## src/rtl/serial_adder_pkg.sv

```systemverilog
// Shared definitions for the serial adder: FSM state encoding and counter sizing.
package serial_adder_pkg;

  typedef enum logic [1:0] {
    IDLE = 2'd0,
    ADD  = 2'd1,
    HOLD = 2'd2
  } state_t;

  function automatic int unsigned cnt_width(input int unsigned n);
    return (n > 1) ? $clog2(n) : 1;
  endfunction

endpackage

```

## src/rtl/full_adder_cell.sv

```systemverilog
// One-bit full adder composed of two half adders and an OR on their carries.
module full_adder_cell (
  input  logic a,
  input  logic b,
  input  logic cin,
  output logic s,
  output logic cout
);

  logic s1, c1, c2;

  assign s1   = a ^ b;
  assign c1   = a & b;
  assign s    = s1 ^ cin;
  assign c2   = s1 & cin;
  assign cout = c1 | c2;

endmodule

```

## src/rtl/serial_adder.sv

```systemverilog
// Multi-cycle adder: BITS_PER_CYCLE bits per clock, LSB chunk first, carry registered
// between chunks, with valid/ready handshakes on both sides.
module serial_adder
  import serial_adder_pkg::*;
#(
  parameter int unsigned WIDTH          = 8,
  parameter int unsigned BITS_PER_CYCLE = 1
) (
  input  logic             clk,
  input  logic             rst_n,
  input  logic             in_valid,
  output logic             in_ready,
  input  logic [WIDTH-1:0] a,
  input  logic [WIDTH-1:0] b,
  input  logic             c_in,
  output logic             out_valid,
  input  logic             out_ready,
  output logic [WIDTH-1:0] sum,
  output logic             c_out,
  output logic             overflow
);

  localparam int unsigned N  = WIDTH / BITS_PER_CYCLE;
  localparam int unsigned CW = cnt_width(N);
  localparam logic [CW-1:0] LAST = CW'(N - 1);

  if (WIDTH % BITS_PER_CYCLE != 0) begin : g_bad_width
    $error("serial_adder: WIDTH must be a multiple of BITS_PER_CYCLE");
  end

  state_t state, state_nxt;

  logic [WIDTH-1:0]          a_sh, b_sh, sum_r;
  logic                      carry, c_out_r, ovf_r;
  logic [CW-1:0]             cnt;
  logic [BITS_PER_CYCLE:0]   cy;
  logic [BITS_PER_CYCLE-1:0] s_chunk;
  logic                      accept, last;

  assign cy[0] = carry;

  for (genvar i = 0; i < BITS_PER_CYCLE; i++) begin : g_chain
    full_adder_cell u_fa (
      .a    (a_sh[i]),
      .b    (b_sh[i]),
      .cin  (cy[i]),
      .s    (s_chunk[i]),
      .cout (cy[i+1])
    );
  end

  assign in_ready  = rst_n & ((state == IDLE) | ((state == HOLD) & out_ready));
  assign accept    = in_valid & in_ready;
  assign last      = (cnt == LAST);
  assign out_valid = (state == HOLD);
  assign sum       = sum_r;
  assign c_out     = c_out_r;
  assign overflow  = ovf_r;

  always_ff @(posedge clk or negedge rst_n) begin
    if (!rst_n) state <= IDLE;
    else        state <= state_nxt;
  end

  always_comb begin
    state_nxt = state;
    case (state)
      IDLE:    if (accept) state_nxt = ADD;
      ADD:     if (last) state_nxt = HOLD;
      HOLD:    if (out_ready) state_nxt = in_valid ? ADD : IDLE;
      default: state_nxt = IDLE;
    endcase
  end

  always_ff @(posedge clk or negedge rst_n) begin
    if (!rst_n) begin
      a_sh    <= '0;
      b_sh    <= '0;
      sum_r   <= '0;
      carry   <= 1'b0;
      c_out_r <= 1'b0;
      ovf_r   <= 1'b0;
      cnt     <= '0;
    end else if (accept) begin
      a_sh  <= a;
      b_sh  <= b;
      carry <= c_in;
      cnt   <= '0;
    end else if (state == ADD) begin
      a_sh  <= a_sh >> BITS_PER_CYCLE;
      b_sh  <= b_sh >> BITS_PER_CYCLE;
      // Result chunks enter at the top and shift down, so chunk 0 lands at bit 0
      // after N cycles; this form stays legal when WIDTH == BITS_PER_CYCLE.
      sum_r <= (sum_r >> BITS_PER_CYCLE) | (WIDTH'(s_chunk) << (WIDTH - BITS_PER_CYCLE));
      carry <= cy[BITS_PER_CYCLE];
      cnt   <= cnt + 1'b1;
      if (last) begin
        c_out_r <= cy[BITS_PER_CYCLE];
        ovf_r   <= cy[BITS_PER_CYCLE] ^ cy[BITS_PER_CYCLE-1];
      end
    end
  end

endmodule
```

## config.mk

```make
export PLATFORM = asap7
export DESIGN_NAME = serial_adder
export DESIGN_NICKNAME = d
export VERILOG_FILES = /design/src/rtl/serial_adder_pkg.sv /design/src/rtl/full_adder_cell.sv /design/src/rtl/serial_adder.sv
export SDC_FILE = /design/constraint.sdc
export NUM_CORES = 1
export LEC_CHECK = 0
export BUFFER_PORTS_ARGS = -buffer_cell BUFx2_ASAP7_75t_R
export CORE_MARGIN = 2
export CORE_UTILIZATION = 41
export CORNER = BC
export DETAILED_ROUTE_END_ITERATION = 7
export PLACE_DENSITY = 0.73
export SLEW_MARGIN = 20
export SYNTH_ARGS = -nofsm -noshare
export SYNTH_HDL_FRONTEND = slang
export SYNTH_SLANG_ARGS = --single-unit
```

## constraint.sdc

```tcl
# times in ps, capacitances in fF
create_clock -name clk -period 170 [get_ports clk]
set_clock_uncertainty 5 [all_clocks]
set_input_delay 8.5 -clock clk [delete_from_list [all_inputs] [get_ports clk]]
set_output_delay 8.5 -clock clk [all_outputs]
set_load 1 [all_outputs]
```

## asap7_excerpts/config.mk

```make
# From asap7/config.mk (excerpt)
# The design's config.mk overrides what is set with ?=.
export DONT_USE_CELLS          = *x1p*_ASAP7* *xp*_ASAP7*
export DONT_USE_CELLS          += SDF* ICG*
export IO_PLACER_H             ?= M4
export IO_PLACER_V             ?= M5
export MIN_ROUTING_LAYER       ?= M2
export MIN_CLK_ROUTING_LAYER   ?= M4
export MAX_ROUTING_LAYER       ?= M7
```

## asap7_excerpts/tech.lef

```lef
# From asap7/lef/asap7_tech_1x_201209.lef (excerpt)
LAYER M1
  TYPE ROUTING ;
  DIRECTION VERTICAL ;
  PITCH 0.036 ;
  WIDTH 0.018 ;
END M1
LAYER M2
  TYPE ROUTING ;
  DIRECTION HORIZONTAL ;
  WIDTH 0.018 ;
  PITCH 0.045 0.036 ;
END M2
LAYER M3
  TYPE ROUTING ;
  DIRECTION VERTICAL ;
  PITCH 0.036 ;
  WIDTH 0.018 ;
END M3
LAYER M4
  TYPE ROUTING ;
  DIRECTION HORIZONTAL ;
  PITCH 0.048 ;
  WIDTH 0.024 ;
END M4
LAYER M5
  TYPE ROUTING ;
  DIRECTION VERTICAL ;
  PITCH 0.048 ;
  WIDTH 0.024 ;
END M5
LAYER M6
  TYPE ROUTING ;
  DIRECTION HORIZONTAL ;
  PITCH 0.064 ;
  WIDTH 0.032 ;
END M6
LAYER M7
  TYPE ROUTING ;
  DIRECTION VERTICAL ;
  PITCH 0.064 ;
  WIDTH 0.032 ;
  TYPE ROUTING ;
  DIRECTION VERTICAL ;
END M7
# From asap7/lef/asap7sc7p5t_28_R_1x_220121a.lef (excerpt)
SITE asap7sc7p5t
  CLASS CORE ;
  SIZE 0.054 BY 0.270 ;
END asap7sc7p5t
```

## asap7_excerpts/setRC.tcl

```tcl
# From asap7/setRC.tcl (excerpt)
# kohm/um and fF/um, for estimates until the routed wires are extracted.
set_layer_rc -layer M2 -resistance 4.62311E-02 -capacitance 1.84542E-01
set_layer_rc -layer M3 -resistance 3.63251E-02 -capacitance 1.53955E-01
set_layer_rc -layer M4 -resistance 2.03083E-02 -capacitance 1.89434E-01
set_layer_rc -layer M5 -resistance 1.93005E-02 -capacitance 1.71593E-01
set_layer_rc -layer M6 -resistance 1.18619E-02 -capacitance 1.76146E-01
set_layer_rc -layer M7 -resistance 1.25311E-02 -capacitance 1.47030E-01
set_wire_rc -signal -resistance 3.23151E-02 -capacitance 1.73323E-01
set_wire_rc -clock -resistance 5.13971E-02 -capacitance 1.44549E-01
```

## asap7_excerpts/cells.lib

```liberty
/* An excerpt, not the whole library; the values are those that the flow read. It holds, for a
   selection of cell families, the type with the most instances after synthesis of the first run.
   Some cells of the worst setup path after layout of the first run are included. Some of that
   path's arcs have their delay table, with only the index points near the path's slews and loads.
   Where several tables fit an arc's edges, the slowest sets its delay; tables that set no delay on
   this path are left out. The other tables are samples, cut to their first index points. All files
   have the units and conditions of the first. Everything else is left out. */
/* asap7/lib/NLDM/asap7sc7p5t_AO_RVT_FF_nldm_211120.lib.gz */
library (asap7sc7p5t_AO_RVT_FF_nldm_211120) {
  delay_model : table_lookup;
  capacitive_load_unit (1,ff);
  leakage_power_unit : "1pW";
  time_unit : "1ps";
  voltage_unit : "1V";
  input_threshold_pct_fall : 50;
  input_threshold_pct_rise : 50;
  nom_temperature : 0;
  nom_voltage : 0.77;
  output_threshold_pct_fall : 50;
  output_threshold_pct_rise : 50;
  slew_lower_threshold_pct_fall : 10;
  slew_lower_threshold_pct_rise : 10;
  slew_upper_threshold_pct_fall : 90;
  slew_upper_threshold_pct_rise : 90;
  operating_conditions (PVT_0P77V_0C) {
    process : 1;
    temperature : 0;
    voltage : 0.77;
  }
  lu_table_template (delay_template_7x7_x1) {
    variable_1 : input_net_transition;
    variable_2 : total_output_net_capacitance;
  }
  cell (AO221x2_ASAP7_75t_R) {
    area : 0.16038;
    pin (Y) {
      direction : output;
      function : "(A1 * A2) + (B1 * B2) + (C)";
      timing () {
        related_pin : "B1";
        timing_sense : positive_unate;
        timing_type : combinational;
        when : "(A1 * !A2 * B2 * !C)";
        cell_rise (delay_template_7x7_x1) {
          index_1 ("20, 40");
          index_2 ("1.44, 2.88");
          values ( \
            "25.2001, 28.1373", \
            "30.2752, 33.2669" \
          );
        }
      }
    }
    pin (A1) {
      direction : input;
      capacitance : 0.523944;
    }
    pin (A2) {
      direction : input;
      capacitance : 0.489429;
    }
    pin (B1) {
      direction : input;
      capacitance : 0.570629;
    }
    pin (B2) {
      direction : input;
      capacitance : 0.537131;
    }
    pin (C) {
      direction : input;
      capacitance : 0.533998;
    }
  }
  cell (AOI22x1_ASAP7_75t_R) {
    area : 0.1458;
    pin (Y) {
      direction : output;
      function : "(!A1 * !B1) + (!A1 * !B2) + (!A2 * !B1) + (!A2 * !B2)";
      timing () {
        related_pin : "B2";
        timing_sense : negative_unate;
        timing_type : combinational;
        when : "(!A1 * A2 * B1)";
        cell_rise (delay_template_7x7_x1) {
          index_1 ("5, 10, 20");
          index_2 ("0.72, 1.44, 2.88");
          values ( \
            "8.82353, 10.7459, 14.4873", \
            "9.95373, 11.8858, 15.6784", \
            "11.7373, 13.9748, 17.9978" \
          );
        }
      }
    }
    pin (A1) {
      direction : input;
      capacitance : 1.19891;
    }
    pin (A2) {
      direction : input;
      capacitance : 1.33496;
    }
    pin (B1) {
      direction : input;
      capacitance : 1.10319;
    }
    pin (B2) {
      direction : input;
      capacitance : 1.24856;
    }
  }
}
/* asap7/lib/NLDM/asap7sc7p5t_INVBUF_RVT_FF_nldm_220122.lib.gz */
library (asap7sc7p5t_INVBUF_RVT_FF_nldm_211120) {
  lu_table_template (delay_template_7x7_x1) {
    variable_1 : input_net_transition;
    variable_2 : total_output_net_capacitance;
  }
  cell (BUFx3_ASAP7_75t_R) {
    area : 0.08748;
    pin (Y) {
      direction : output;
      function : "A";
      timing () {
        related_pin : "A";
        timing_sense : positive_unate;
        timing_type : combinational;
        cell_fall (delay_template_7x7_x1) {
          index_1 ("10, 20");
          index_2 ("5.76, 11.52");
          values ( \
            "18.1104, 22.91", \
            "21.196, 26.0084" \
          );
        }
      }
    }
    pin (A) {
      direction : input;
      capacitance : 0.693513;
    }
  }
  cell (INVx1_ASAP7_75t_R) {
    area : 0.04374;
    leakage_power () {
      value : 32.6162;
    }
    pin (Y) {
      direction : output;
      function : "!A";
    }
    pin (A) {
      direction : input;
      capacitance : 0.683716;
    }
  }
}
/* asap7/lib/NLDM/asap7sc7p5t_OA_RVT_FF_nldm_211120.lib.gz */
library (asap7sc7p5t_OA_RVT_FF_nldm_211120) {
  lu_table_template (delay_template_7x7_x1) {
    variable_1 : input_net_transition;
    variable_2 : total_output_net_capacitance;
  }
  cell (OA211x2_ASAP7_75t_R) {
    area : 0.11664;
    pin (Y) {
      direction : output;
      function : "(A1 * B * C) + (A2 * B * C)";
      timing () {
        related_pin : "C";
        timing_sense : positive_unate;
        timing_type : combinational;
        when : "(A1 * A2 * B)";
        cell_fall (delay_template_7x7_x1) {
          index_1 ("10, 20, 40, 80");
          index_2 ("2.88, 5.76");
          values ( \
            "31.5883, 36.2155", \
            "34.8739, 39.486", \
            "41.9706, 46.5695", \
            "54.2167, 59.0118" \
          );
        }
      }
    }
    pin (A1) {
      direction : input;
      capacitance : 0.541166;
    }
    pin (A2) {
      direction : input;
      capacitance : 0.570419;
    }
    pin (B) {
      direction : input;
      capacitance : 0.437017;
    }
    pin (C) {
      direction : input;
      capacitance : 0.447261;
    }
  }
}
/* asap7/lib/NLDM/asap7sc7p5t_SIMPLE_RVT_FF_nldm_211120.lib.gz */
library (asap7sc7p5t_SIMPLE_RVT_FF_nldm_250407) {
  power_lut_template (power_template_7x7) {
    variable_1 : input_transition_time;
    variable_2 : total_output_net_capacitance;
  }
  cell (AND3x1_ASAP7_75t_R) {
    area : 0.08748;
    cell_leakage_power : 64.4823;
    leakage_power () {
      value : 64.4823;
    }
    pin (Y) {
      direction : output;
      function : "(A * B * C)";
    }
    pin (A) {
      direction : input;
      capacitance : 0.653322;
    }
    pin (B) {
      direction : input;
      capacitance : 0.612447;
    }
    pin (C) {
      direction : input;
      capacitance : 0.645417;
    }
  }
  cell (OR3x1_ASAP7_75t_R) {
    area : 0.08748;
    cell_leakage_power : 72.8067;
    leakage_power () {
      value : 72.8067;
    }
    pin (Y) {
      direction : output;
      function : "(A) + (B) + (C)";
      internal_power () {
        related_pin : "C";
        rise_power (power_template_7x7) {
          index_1 ("5, 10, 20");
          index_2 ("0.72, 1.44, 2.88");
          values ( \
            "0.327337, 0.338049, 0.346841", \
            "0.319188, 0.327706, 0.337795", \
            "0.311544, 0.319161, 0.328549" \
          );
        }
      }
    }
    pin (A) {
      direction : input;
      capacitance : 0.653695;
    }
    pin (B) {
      direction : input;
      capacitance : 0.613187;
    }
    pin (C) {
      direction : input;
      capacitance : 0.646268;
    }
  }
}
/* asap7/lib/NLDM/asap7sc7p5t_SEQ_RVT_FF_nldm_220123.lib */
library (asap7sc7p5t_SEQ_RVT_FF_nldm_220123) {
  lu_table_template (delay_template_7x7) {
    variable_1 : input_net_transition;
    variable_2 : total_output_net_capacitance;
  }
  power_lut_template (passive_power_template_7x1) {
    variable_1 : input_transition_time;
  }
  cell (DFFASRHQNx1_ASAP7_75t_R) {
    area : 0.37908;
    leakage_power () {
      value : 190.671;
    }
    pin (QN) {
      direction : output;
      function : "IQN";
      timing () {
        related_pin : "CLK";
        timing_sense : non_unate;
        timing_type : rising_edge;
        cell_fall (delay_template_7x7) {
          index_1 ("20, 40, 80");
          index_2 ("1.44, 2.88");
          values ( \
            "44.7739, 51.0991", \
            "48.9207, 55.2367", \
            "54.4289, 60.7485" \
          );
        }
      }
    }
    pin (CLK) {
      direction : input;
      capacitance : 0.503152;
      internal_power () {
        when : "(!D * !RESETN * !SETN * !QN)";
        rise_power (passive_power_template_7x1) {
          index_1 ("5, 10");
          values ( \
            "0.3345, 0.32966" \
          );
        }
      }
    }
    pin (D) {
      direction : input;
      capacitance : 0.623429;
    }
    pin (RESETN) {
      direction : input;
      capacitance : 0.802909;
    }
    pin (SETN) {
      direction : input;
      capacitance : 1.16446;
    }
    ff (IQN,IQNN) {
      clear : "!SETN";
      clocked_on : "CLK";
      next_state : "!D";
      preset : "!RESETN";
    }
  }
}
```

# After elaboration in Yosys (flattened, before gate mapping)
# Cells that the tools add are included.
# word_totals
romBits	0
in_bits	21
latch_bits	0
mem_bits_rw	0
n_memories	0
output_inout_bits	12
register_bits	32
elab_cells	45
# op_classes
n_reduce_logical	5
n_bitwise	12
add_sub_neg	1
mul	0
shifts	0
magnitude_cmp	0
n_eq_ne	6
mux	13
div	0
# op_table
operator	n
$mux 8	4
$or 7x8->8	1
$mux 2	3
$mux 3	2
$pmux 2 s3	1
$reduce_and 3->1	2
$and 1x1->1	5
$ne 2x2->1 const B	2
$add 3x1->3 const B	1
$eq 3x3->1 const B	1
$mux 1	3
$xor 1x1->1	3
$eq 2x1->1 const B	1
$eq 2x2->1 const B	1
$logic_not 2->1	1
$ne 2x1->1 const B	1
$or 1x1->1	2
$reduce_and 2->1	1
$reduce_bool 2->1	1
$not 1->1	1

# Longest topological paths before layout
# Gate-level depths: netlist of the first run.
# logic_depth
word_depth	7
ltp_mapped	5
depth_no_buf	4

# Modules after synthesis
# A second synthesis of the first run with hierarchy kept.
# unflattened
cells_unflattened	190
area_unflattened_um2	27.600
# modules_own_cells
mod	instances	cells_each	seq_area_each_um2	area_each_um2
serial_adder	1	187	12.131	27.250
full_adder_cell	1	3	0.000	0.350

# Worst setup path before layout of the first run
# Ideal clock, no wire load.
# synth_timing
path_type	flip-flop to flip-flop
startpoint	register state[0]
endpoint	register b_sh[0]
synth_period_minus_slack_ps	161.1
t_arrival_ps	141.3
setup_slack_ps	8.9
n_path_buf	1
t_required_ps	150.2
path_stages_with_launch	5
setup_ps	14.8
cell_sequence	DFFASRHQNx1 > OA211x2 > BUFx6f > AOI22x1 > AO221x2
# synth_between
elab_chain_cells	6
elab_cells_between_ends	9
cone_classes	eq/ne (2); mux (1); bitwise (4); reduce/logical (2)
# synth_rtl
item	line	source
start, declared	serial_adder.sv:31	state_t state, state_nxt;
start signal, assigned	serial_adder.sv:62	else state <= state_nxt;
$eq 2x2->1	serial_adder.sv:52	assign in_ready = rst_n & ((state == IDLE) | ((state == HOLD) & out_ready));
$and 1x1->1	serial_adder.sv:52	
$or 1x1->1	serial_adder.sv:52	
$and 1x1->1	serial_adder.sv:52	
$and 1x1->1	serial_adder.sv:53	assign accept = in_valid & in_ready;
$mux 8 or $reduce_bool 2->1 (tied branches)	--	
end signal, assigned	serial_adder.sv:91	b_sh <= b_sh >> BITS_PER_CYCLE;
end, declared	serial_adder.sv:33	logic [WIDTH-1:0] a_sh, b_sh, sum_r;
# Several ways; a longest one is shown, not always the timed one.
# A chain may end at the register's enable or synchronous reset.

# Worst setup path in the final report of the first run
# Ends and elaborated chain as after synthesis.

# The excerpt's cells in the synthesized netlist of the first run
# synth_cells_by_type
lib_cell	n	total_area_um2
DFFASRHQNx1	32	12.131
INVx1	29	1.268
OR3x1	21	1.837
AND3x1	20	1.750
BUFx3	4	0.350
AO221x2	3	0.481
OA211x2	2	0.233
AOI22x1	1	0.146
other types (21)	70	9.054
total	182	27.250

# Slew, load and delay along the final worst setup path of the first run
# With extracted wires. A load is pins plus wire; the timer also models wire resistance, so a delay can differ from the table's value at that load.
# layout_path_start
path_type	flip-flop to flip-flop
launch_clk_at_ps	36.2
# layout_path_arcs
lib_cell	arc	edges	wire_delay_in_ps	in_slew_ps	fanout	load_fF	cell_delay_ps
DFFASRHQNx1	CLK -> QN	rise -> fall	0.0	21.3	2	1.92	47.1
OA211x2	C -> Y	fall -> fall	0.1	22.2	3	4.28	37.8
BUFx3	A -> Y	fall -> fall	0.3	18.9	11	9.04	23.0
AOI22x1	B2 -> Y	fall -> rise	1.1	19.9	3	2.35	16.4
AO221x2	B1 -> Y	rise -> rise	0.2	22.5	1	0.70	24.3
# layout_path_end
t_arrival_ps	186.5
t_required_ps	190.6
setup_slack_ps	4.0

==> out/results.tsv, run 1 <==
metric	value	unit
drc	0	
p_clk_share	10.3	%
dp.cells	300	
synth_cell_types	29	
hold_slack	-4.245	ps
maxCapViolCount	0	
first_global_vias	1979	
fin_crit_sh	97.63	%
violations	negative hold slack	
reg2reg_slack	4	ps
die_width	12.15	um
clock_latency	36	ps
clock-root-buffer	BUFx2	
drt_first_iter_violations	85	
r2r_start	state[0]	
grt_pass1_wl	938	um
internal_power	1151	uW
dp_slack	7.383	ps
synth_top_area_share	44.52	%
nets	311	
dp_hpwl	415.7	um
pwr-share-comb	58.7	%
synthCells	182	
setup_slack	4.037	ps
ys_seq_elements	32	
synth_area_leader_cell	DFFASRHQNx1	
final_cell_mix	BUFx2 (71), DFFASRHQNx1 (32), TIEHIx1 (32)	
r2r_end	b_sh[0]	
final_util	57.29	%
rows	29	
rr_worst_depth	4	
finalCriticalPeriod	166.0	ps
cts_tree	built	
synth.avg_cell_area	0.1497	um^2
p_sw	647.3	uW
synthTopCellsByArea	DFFASRHQNx1 (45%), AO31x2 (11%), OR3x1 (6.7%)	
run_status	finished, violations left	
synthArstFlopShare	100.0	%
numPortBuffers	32	
areaGrowthSynthToFinish	33.33	%
core_area	63.42	um^2
setup_viol	0	
clockBufferDepth	2	
ys_seq_area_share	44.52	%
power.density	49490	nW/um^2
yosys_warnings	1	
cts_max_level	2	
endpoint_kind	flip-flop	
mostFrequentLayoutCell	BUFx2	
clock-sinks	32	
crit_required	191	ps
fin_tns_setup	0	ps
grt_usage	4.728	%
vias_per_cell	5.997	
pwr-share-seq	31.0	%
cp.arrival	187	ps
fmax	6025	MHz
maxSlewHeadroom	74.88	%
slew_violations	0	
hold_viol	8	
rsz0062_at_grt	true	
pin_count	33	
cp-start-kind	flip-flop	
worst_pin_slew	80.37	ps
cp_max_fo	11	
die_y	12.15	um
fin_cells	347	
power_leakage	0.01783	uW
worstSetupPathType	reg2reg	
drt_pre_antenna_iters	3	
swShare	36.00	%
wl_per_cell	1.651	um
dr_total_vias	2081	
ys.flop_type	DFFASRHQNx1	
fillers	352	
path_clk_slew	21	ps
layout-drive-gt1-share	44.64	%
grt_max_degree	34	
min_path_type	in2async	
finalWirelength	573	um
grt.overflow.total	0	
routabilityCongestion	0.5239	
peakVddDrop	0.01017	V
antenna_left	0	
numCtsBuffers	5	
start_util	42.97	%
cp-startpoint	state[0]	
n_antenna_cell	0	
dieArea	147.7	um^2
netlist_area	27.25	um^2
==> what timing repair did <==
item,4_1_cts,5_1_grt
endpoints found under the setup margin,2,7
setup buffers,1,5
pin swaps,1,2
gates resized for setup,4,4
hold endpoints to repair,52,0
hold buffers,40,0
==> kinds of logic (layout without fill, tap and decap cells) <==
group	count (synthesis)	in the layout	synth area share, %
AOI/OAI and AO/OA	52	52	27.18
and+or+nand+nor	49	49	16.00
buffers and inverters	46	122	10.81
DFF	32	32	44.52
adders and majority gates	1	1	0.7491
other	1	32	0.1605
xor gates and xnor gates	1	1	0.5886
==> power groups by stage <==
stage                     registers, uW  clock network (uW)  logic [uW]
final                               557                 185        1060
after global routing                563                 193        1100
after CTS                           557                 186        1040
after detailed placement            565                   0        1010
after global placement              563                   0        1000
after floorplan                     564                   0         863
==> worst max-delay path, cell delays in order, from the launching register on <==
cell and delay, ps:
DFFASRHQNx1 47, OA211x2 38, BUFx3 23, AOI22x1 16, AO221x2 24
==> registers in the layout, indices dropped and copies added (netlist names) <==
| register | cells |
|---|---|
| state | 2 |
| sum | 8 |
| cnt | 3 |
| c_out | 1 |
| overflow | 1 |
| b_sh | 8 |
| carry | 1 |
| a_sh | 8 |
==> cell usage after synthesis, types with 2 or more instances <==
cell and instances:
DFFASRHQNx1 32, BUFx3 4, OAI21x1 3, INVx2 2
INVx1 29, OA21x2 12, OA211x2 2, BUFx2 7
BUFx6f 3, AO221x2 3, OR3x1 21, AO21x1 14
AO31x2 13, NAND2x1 2, AND3x1 20, AND2x2 2
==> through the flow <==
| stage | total power, uW | hold WS (ps) | cell area, um^2 |
|---|---|---|---|
| 6_report | 1798 | -4.245 | 36.33 |
| 5_1_grt | 1860 | 0.1870 | 36.33 |
| 4_1_cts | 1778 | 0.4086 | 36.07 |
| 3_5_place_dp | 1576 | 24.33 | 32.41 |
| 3_3_place_gp | 1563 | 24.07 | 32.41 |
| 2_1_floorplan | 1427 | -13.40 | 28.61 |
==> area by class of cell <==
cell class	instances	area (um^2)	area share, %
tie cells	32	1.400	3.852
clock buffers	7	0.7144	1.966
flip-flops and latches	32	12.13	33.39
well taps	58	1.691	4.655
multi-input cells	103	12.13	33.39
inverters	31	1.414	3.892
repair buffers	84	6.853	18.86
==> how the worst max path moves through the flow <==
stage	slack (ps)	to	cells after the start
after detailed placement	7	carry	4
after global placement	10	state[1]	4
final	4	b_sh[0]	4
after global routing	-1	in_ready	3
after CTS	1	in_ready	3
after floorplan	9	b_sh[0]	4
==> layer usage <==
layer / track usage [%] / part of all wire [%] / routed length, um
M2: 10.78 / 40 / 231
M3: 9.493 / 49 / 278
M4: 1.708 / 8.4 / 48
M5: 0.9318 / 2.4 / 14
M6: 0 / 0 / 0
M7: 0 / 0 / 0
No activity file was read; power rests on OpenSTA's default activity.
==> run 2: changes to the inputs <==
--- a/config.mk
+++ b/config.mk
@@ -14,4 +14,6 @@
 export SLEW_MARGIN = 20
 export SYNTH_ARGS = -nofsm -noshare
 export SYNTH_HDL_FRONTEND = slang
+export SYNTH_HIERARCHICAL = 1
+export SYNTH_MINIMUM_KEEP_SIZE = 0
 export SYNTH_SLANG_ARGS = --single-unit
==> run 2 against run 1 <==
Against the previous run: the flow now finishes without violations; critical path type unchanged; first-iteration DRC count is 45% lower; sequential cell count stayed put; final area is 3.9% higher; wire length is 6.6% higher; clock power is 3% higher; die area is 0.86% higher; total power is 5.5% higher; largest power group unchanged; synthesized cell count is 4.4% higher.
==> out/results.tsv, run 2 <==
metric	value	unit
dp.cells	309	
synthTopCellsByArea	DFFASRHQNx1 (44%), AO31x2 (13%), OR3x1 (7.3%)	
clock-sinks	32	
critPathBufInv	2	
design_power_total	1896	uW
stdcell_area	37.76	um^2
setup_viol	0	
core_area	63.42	um^2
areaGrowthSynthToFinish	36.82	%
synth_area_leader_cell	DFFASRHQNx1	
nets	329	
fin_cells	366	
synthCells	190	
p_sw	692.4	uW
synth_cell_types	25	
dp_slack	4.967	ps
routabilityCongestion	0.5247	
dieArea	148.9	um^2
first_global_vias	2061	
grt_usage	4.997	%
die_y	12.20	um
slowest_delay	47	ps
synthArstFlopShare	100.0	%
crit_required	190	ps
cts_max_level	2	
clockBufferDepth	2	
drt_first_iter_violations	47	
synth.avg_cell_area	0.1453	um^2
pwr-share-comb	60.5	%
synth_top_area_share	43.95	%
wl_per_cell	1.669	um
start_util	43.52	%
hold_viol	0	
netlist_area	27.60	um^2
n_antenna_cell	0	
wl_m2	221	um
slew_violations	0	
fin_tns_setup	0	ps
antenna_left	0	
finalCriticalPeriod	168.8	ps
cpLargestDelayFamily	compound AO/OA/AOI/OAI gates	
yosys-top-cells-count	DFFASRHQNx1 (32), INVx1 (32), OR3x1 (23)	
power_leakage	0.01911	uW
pin_count	33	
fmax	5923	MHz
grt_pass1_wl	977	um
run_status	complete, no violations	
dr_wl_m4	68	um
yosys_warnings	33	
ys.flop_type	DFFASRHQNx1	
worstSetupPathType	reg2reg	
numPortBuffers	32	
mostFrequentLayoutCell	BUFx2	
endpoint_kind	flip-flop	
min_path_type	in2reg	
internal_power	1204	uW
finalWirelength	611	um
critPathSlowestCell	DFFASRHQNx1	
dr_total_vias	2191	
cp.arrival	189	ps
rsz0062_at_grt	true	
dp_hpwl	421.1	um
grt_max_degree	33	
clock-root-buffer	BUFx2	
power.density	50220	nW/um^2
layout-drive-gt1-share	46.43	%
swShare	36.51	%
post_dp_cell_area	33.05	um^2
dr_wl_m3	302	um
cts_tree	built	
cp_max_fo	7	
fin_crit_sh	99.32	%
ys_seq_elements	32	
p_clk_share	10.0	%
pwr-share-seq	29.5	%
maxSlewHeadroom	77.28	%
worst_pin_slew	72.70	ps
path_clk_slew	26	ps
die_width	12.20	um
grt.overflow.total	0	
crit_chain	OA211x2, BUFx6f, NAND2x2, BUFx6f, AO31x2	
vias_per_cell	5.986	
peakVddDrop	0.01095	V
drc	0	
rows	29	
final_cell_mix	BUFx2 (76), DFFASRHQNx1 (32), TIEHIx1 (32)	
clock_latency	39	ps
maxCapViolCount	0	
cp_common_cell	BUFx6f	
reg2reg_slack	1	ps
ys_seq_area_share	43.95	%
cp-start-kind	flip-flop	
drt_pre_antenna_iters	4	
numCtsBuffers	5	
setup_slack	1.159	ps
run 2: layer usage:
metal	up-vias	global-route usage (%)	part of all wire (%)
M1	843	-	-
M2	1184	10.98	36
M3	136	9.880	49
M4	26	2.045	11
M5	2	1.390	3.1
M6	0	0	0
M7	-	0	0
run 2: path summary, 6_finish.rpt:
check,startpoint,to,depth (start not counted)
max,state[0],b_sh[0],5
max reg2reg,state[0],b_sh[0],5
max in group asynchronous,rst_n,sum[6],4
min reg2reg,sum[0],sum[0],2
min in group asynchronous,rst_n,a_sh[3],4
min,a[3],a_sh[3],5
run 2: area by class of cell:
type | instances | area (um^2)
Clock inverter | 1 | 0.07290
Fill cell | 352 | 25.66
Clock buffer | 7 | 0.6707
Multi-Input combinational cell | 108 | 12.64
Tie cell | 32 | 1.400
Tap cell | 58 | 1.691
Inverter | 34 | 1.575
Timing Repair Buffer | 94 | 7.582
Sequential cell | 32 | 12.13
run 2: cells by family (layout without fill, tap and decap cells):
kind of cell	after synthesis	after routing	share of synthesized area, %
compound gates	53	53	27.05
fa+ha+maj	1	1	0.7396
other cells	1	32	0.1585
xor+xnor	1	1	0.5811
flops	32	32	43.95
simple gates	53	53	17.43
buf+inv	49	136	10.09
run 2: metrics by stage:
step / hold slack, ps / util, %
4_1_cts: 0.5601 / 58.44
5_1_grt: 2.584 / 59.54
6_report: 2.931 / 59.54
2_1_floorplan: -13.40 / -
3_3_place_gp: 23.72 / 52.11
3_5_place_dp: 23.81 / 52.11
run 2: what timing repair did:
action                                 CTS  global route
setup buffers                            4             6
hold buffers                            37             1
endpoints found under the hold margin   51             1
resized for setup                        4             3
setup endpoints to repair                4            17
gates cloned                             1             0
pin swaps                                2             6
run 2: power groups by stage:
stage	Sequential, uW	Clock, uW	Combinational, uW
global placement	566	0	1050
finish	559	190	1150
floorplan	563	0	903
detailed placement	570	0	1060
global route	566	203	1190
CTS	560	192	1120
run 2: worst reg2reg max path, delay by kind of cell (launching register included):
family	cells	stage delay [ps]
AO/OA/AOI/OAI	2	52
AND/OR/NAND/NOR	1	15
flip-flops	1	47
buffers and inverters	2	36
==> run 3: changes to the inputs <==
--- a/config.mk
+++ b/config.mk
@@ -9,6 +9,7 @@
 export CORE_MARGIN = 2
 export CORE_UTILIZATION = 41
 export CORNER = BC
+export CTS_BUF_LIST = BUFx16f_ASAP7_75t_R
 export DETAILED_ROUTE_END_ITERATION = 7
 export PLACE_DENSITY = 0.73
 export SLEW_MARGIN = 20
==> run 3 against run 2 <==
Against the previous run: largest cell class unchanged; non-clock buffer count fell by 28; largest power group unchanged; total power rose by 8.7%; worst setup slack improved by 2.7 ps.
==> out/results.tsv, run 3 (synthesis gave the netlist of run 2 again) <==
metric	value	unit
routabilityCongestion	0.5247	
cts_max_level	2	
slew_violations	0	
nets	301	
drt_pre_antenna_iters	2	
hold_viol	0	
peakVddDrop	0.01338	V
wl_m2	227	um
grt_usage	4.844	%
areaGrowthSynthToFinish	32.44	%
rsz0062_at_grt	true	
r2r_start	state[0]	
core_area	63.42	um^2
dp.cells	309	
start_util	43.52	%
final_cell_mix	BUFx2 (49), INVx1 (32), DFFASRHQNx1 (32), TIEHIx1 (32), OR3x1 (23)	
first_global_vias	1949	
die_width	12.20	um
setup_viol	0	
worst_pin_slew	77.38	ps
r2r_end	a_sh[3]	
finalCriticalPeriod	166.1	ps
power_leakage	0.01866	uW
cts_tree	built	
setup_slack	3.896	ps
mostFrequentLayoutCell	BUFx2	
dp_hpwl	421.1	um
antenna_left	0	
grt_pass1_wl	941	um
final_util	57.63	%
vias_per_cell	6.107	
dr_wl_m3	280	um
maxCapViolCount	0	
worstSetupPathType	reg2reg	
dp_slack	4.967	ps
clock_latency	31	ps
design_power_total	2062	uW
rows	29	
grt_max_degree	33	
finalWirelength	586	um
rr_worst_depth	4	
path_clk_slew	8	ps
hold_slack	2.194	ps
fmax	6020	MHz
dr_total_vias	2064	
min_path_type	in2reg	
hold_depth	4	
clock-sinks	32	
pin_count	33	
dieArea	148.9	um^2
run_status	complete, no violations	
cp-start-kind	flip-flop	
maxSlewHeadroom	75.82	%
die_y	12.20	um
dr_wl_m4	55	um
worstHoldStart	c_in	
crit_required	182	ps
numPortBuffers	32	
clock-root-buffer	BUFx16f	
cp.arrival	179	ps
holdPathEnd	carry	
n_antenna_cell	0	
layout-drive-gt1-share	40.36	%
drt_first_iter_violations	56	
wl_per_cell	1.734	um
power.density	56400	nW/um^2
fin_crit_sh	97.71	%
drc	0	
reg2reg_slack	4	ps
clockBufferDepth	2	
numCtsBuffers	5	
cp_max_fo	7	
endpoint_kind	flip-flop	
fin_cells	338	
grt.overflow.total	0	
-- run 3: cell count changes in the layout (fill, tap and decap cells not counted) --
cell	before	now
BUFx3	17	12
BUFx4f	1	0
BUFx12	1	0
BUFx6f	6	5
INVx1	30	32
BUFx2	76	49
BUFx16f	0	5
-- run 3: timing repair --
item | CTS | global route
gates cloned | 0 | 0
endpoints found under the setup margin | 2 | 4
hold buffers | 18 | 0
endpoints found under the hold margin | 49 | 0
setup buffers | 1 | 2
resized for setup | 1 | 4
pin swaps | 1 | 2
-- run 3: where the power goes --
part	total (uW)	switching [uW]	internal [uW]	leakage [uW]
Clock	404	131	273	0.00173
Combinational	1090	514	577	0.0131
Sequential	566	62.4	504	0.00381
-- run 3: worst max path at each step --
stage / from / end / slack, ps / cells past startpoint
2_1_floorplan: state[0] / a_sh[5] / -5 / 5
3_3_place_gp: carry / sum[7] / 6 / 5
3_5_place_dp: carry / sum[7] / 5 / 5
4_1_cts: carry / sum[7] / 2 / 5
5_1_grt: state[0] / carry / -2 / 4
6_report: state[0] / a_sh[3] / 4 / 4
-- run 3: through the flow --
| step | TNS (ps) | area [um^2] |
|---|---|---|
| floorplan | -48.29 | 28.96 |
| global placement | 0 | 33.05 |
| finish | 0 | 36.55 |
| detailed placement | 0 | 33.05 |
| global route | -2.934 | 36.55 |
| CTS | 0 | 36.25 |
-- run 3: cell type report --
cell class                 count  area, um^2
fill                         346       26.87
multi-input combinational    108       12.64
sequential                    32       12.13
timing repair buffer          66       5.351
tap                           58       1.691
clock buffer                   5       1.604
inverter                      34       1.560
tie                           32       1.400
clock inverter                 3      0.1750
-- run 3: critical path, cell delays in order (launching register included) --
cell         delay, ps
DFFASRHQNx1         47
OA211x2             39
NAND2x2             21
BUFx6f              21
AO31x2              17
-- run 3: per-layer routing --
layer | global-route usage, % | vias up | part of all wire [%]
M1 | - | 787 | -
M2 | 10.65 | 1153 | 39
M3 | 9.272 | 101 | 48
M4 | 2.045 | 23 | 9.4
M5 | 1.690 | 0 | 3.8
M6 | 0 | 0 | 0
M7 | 0 | - | 0
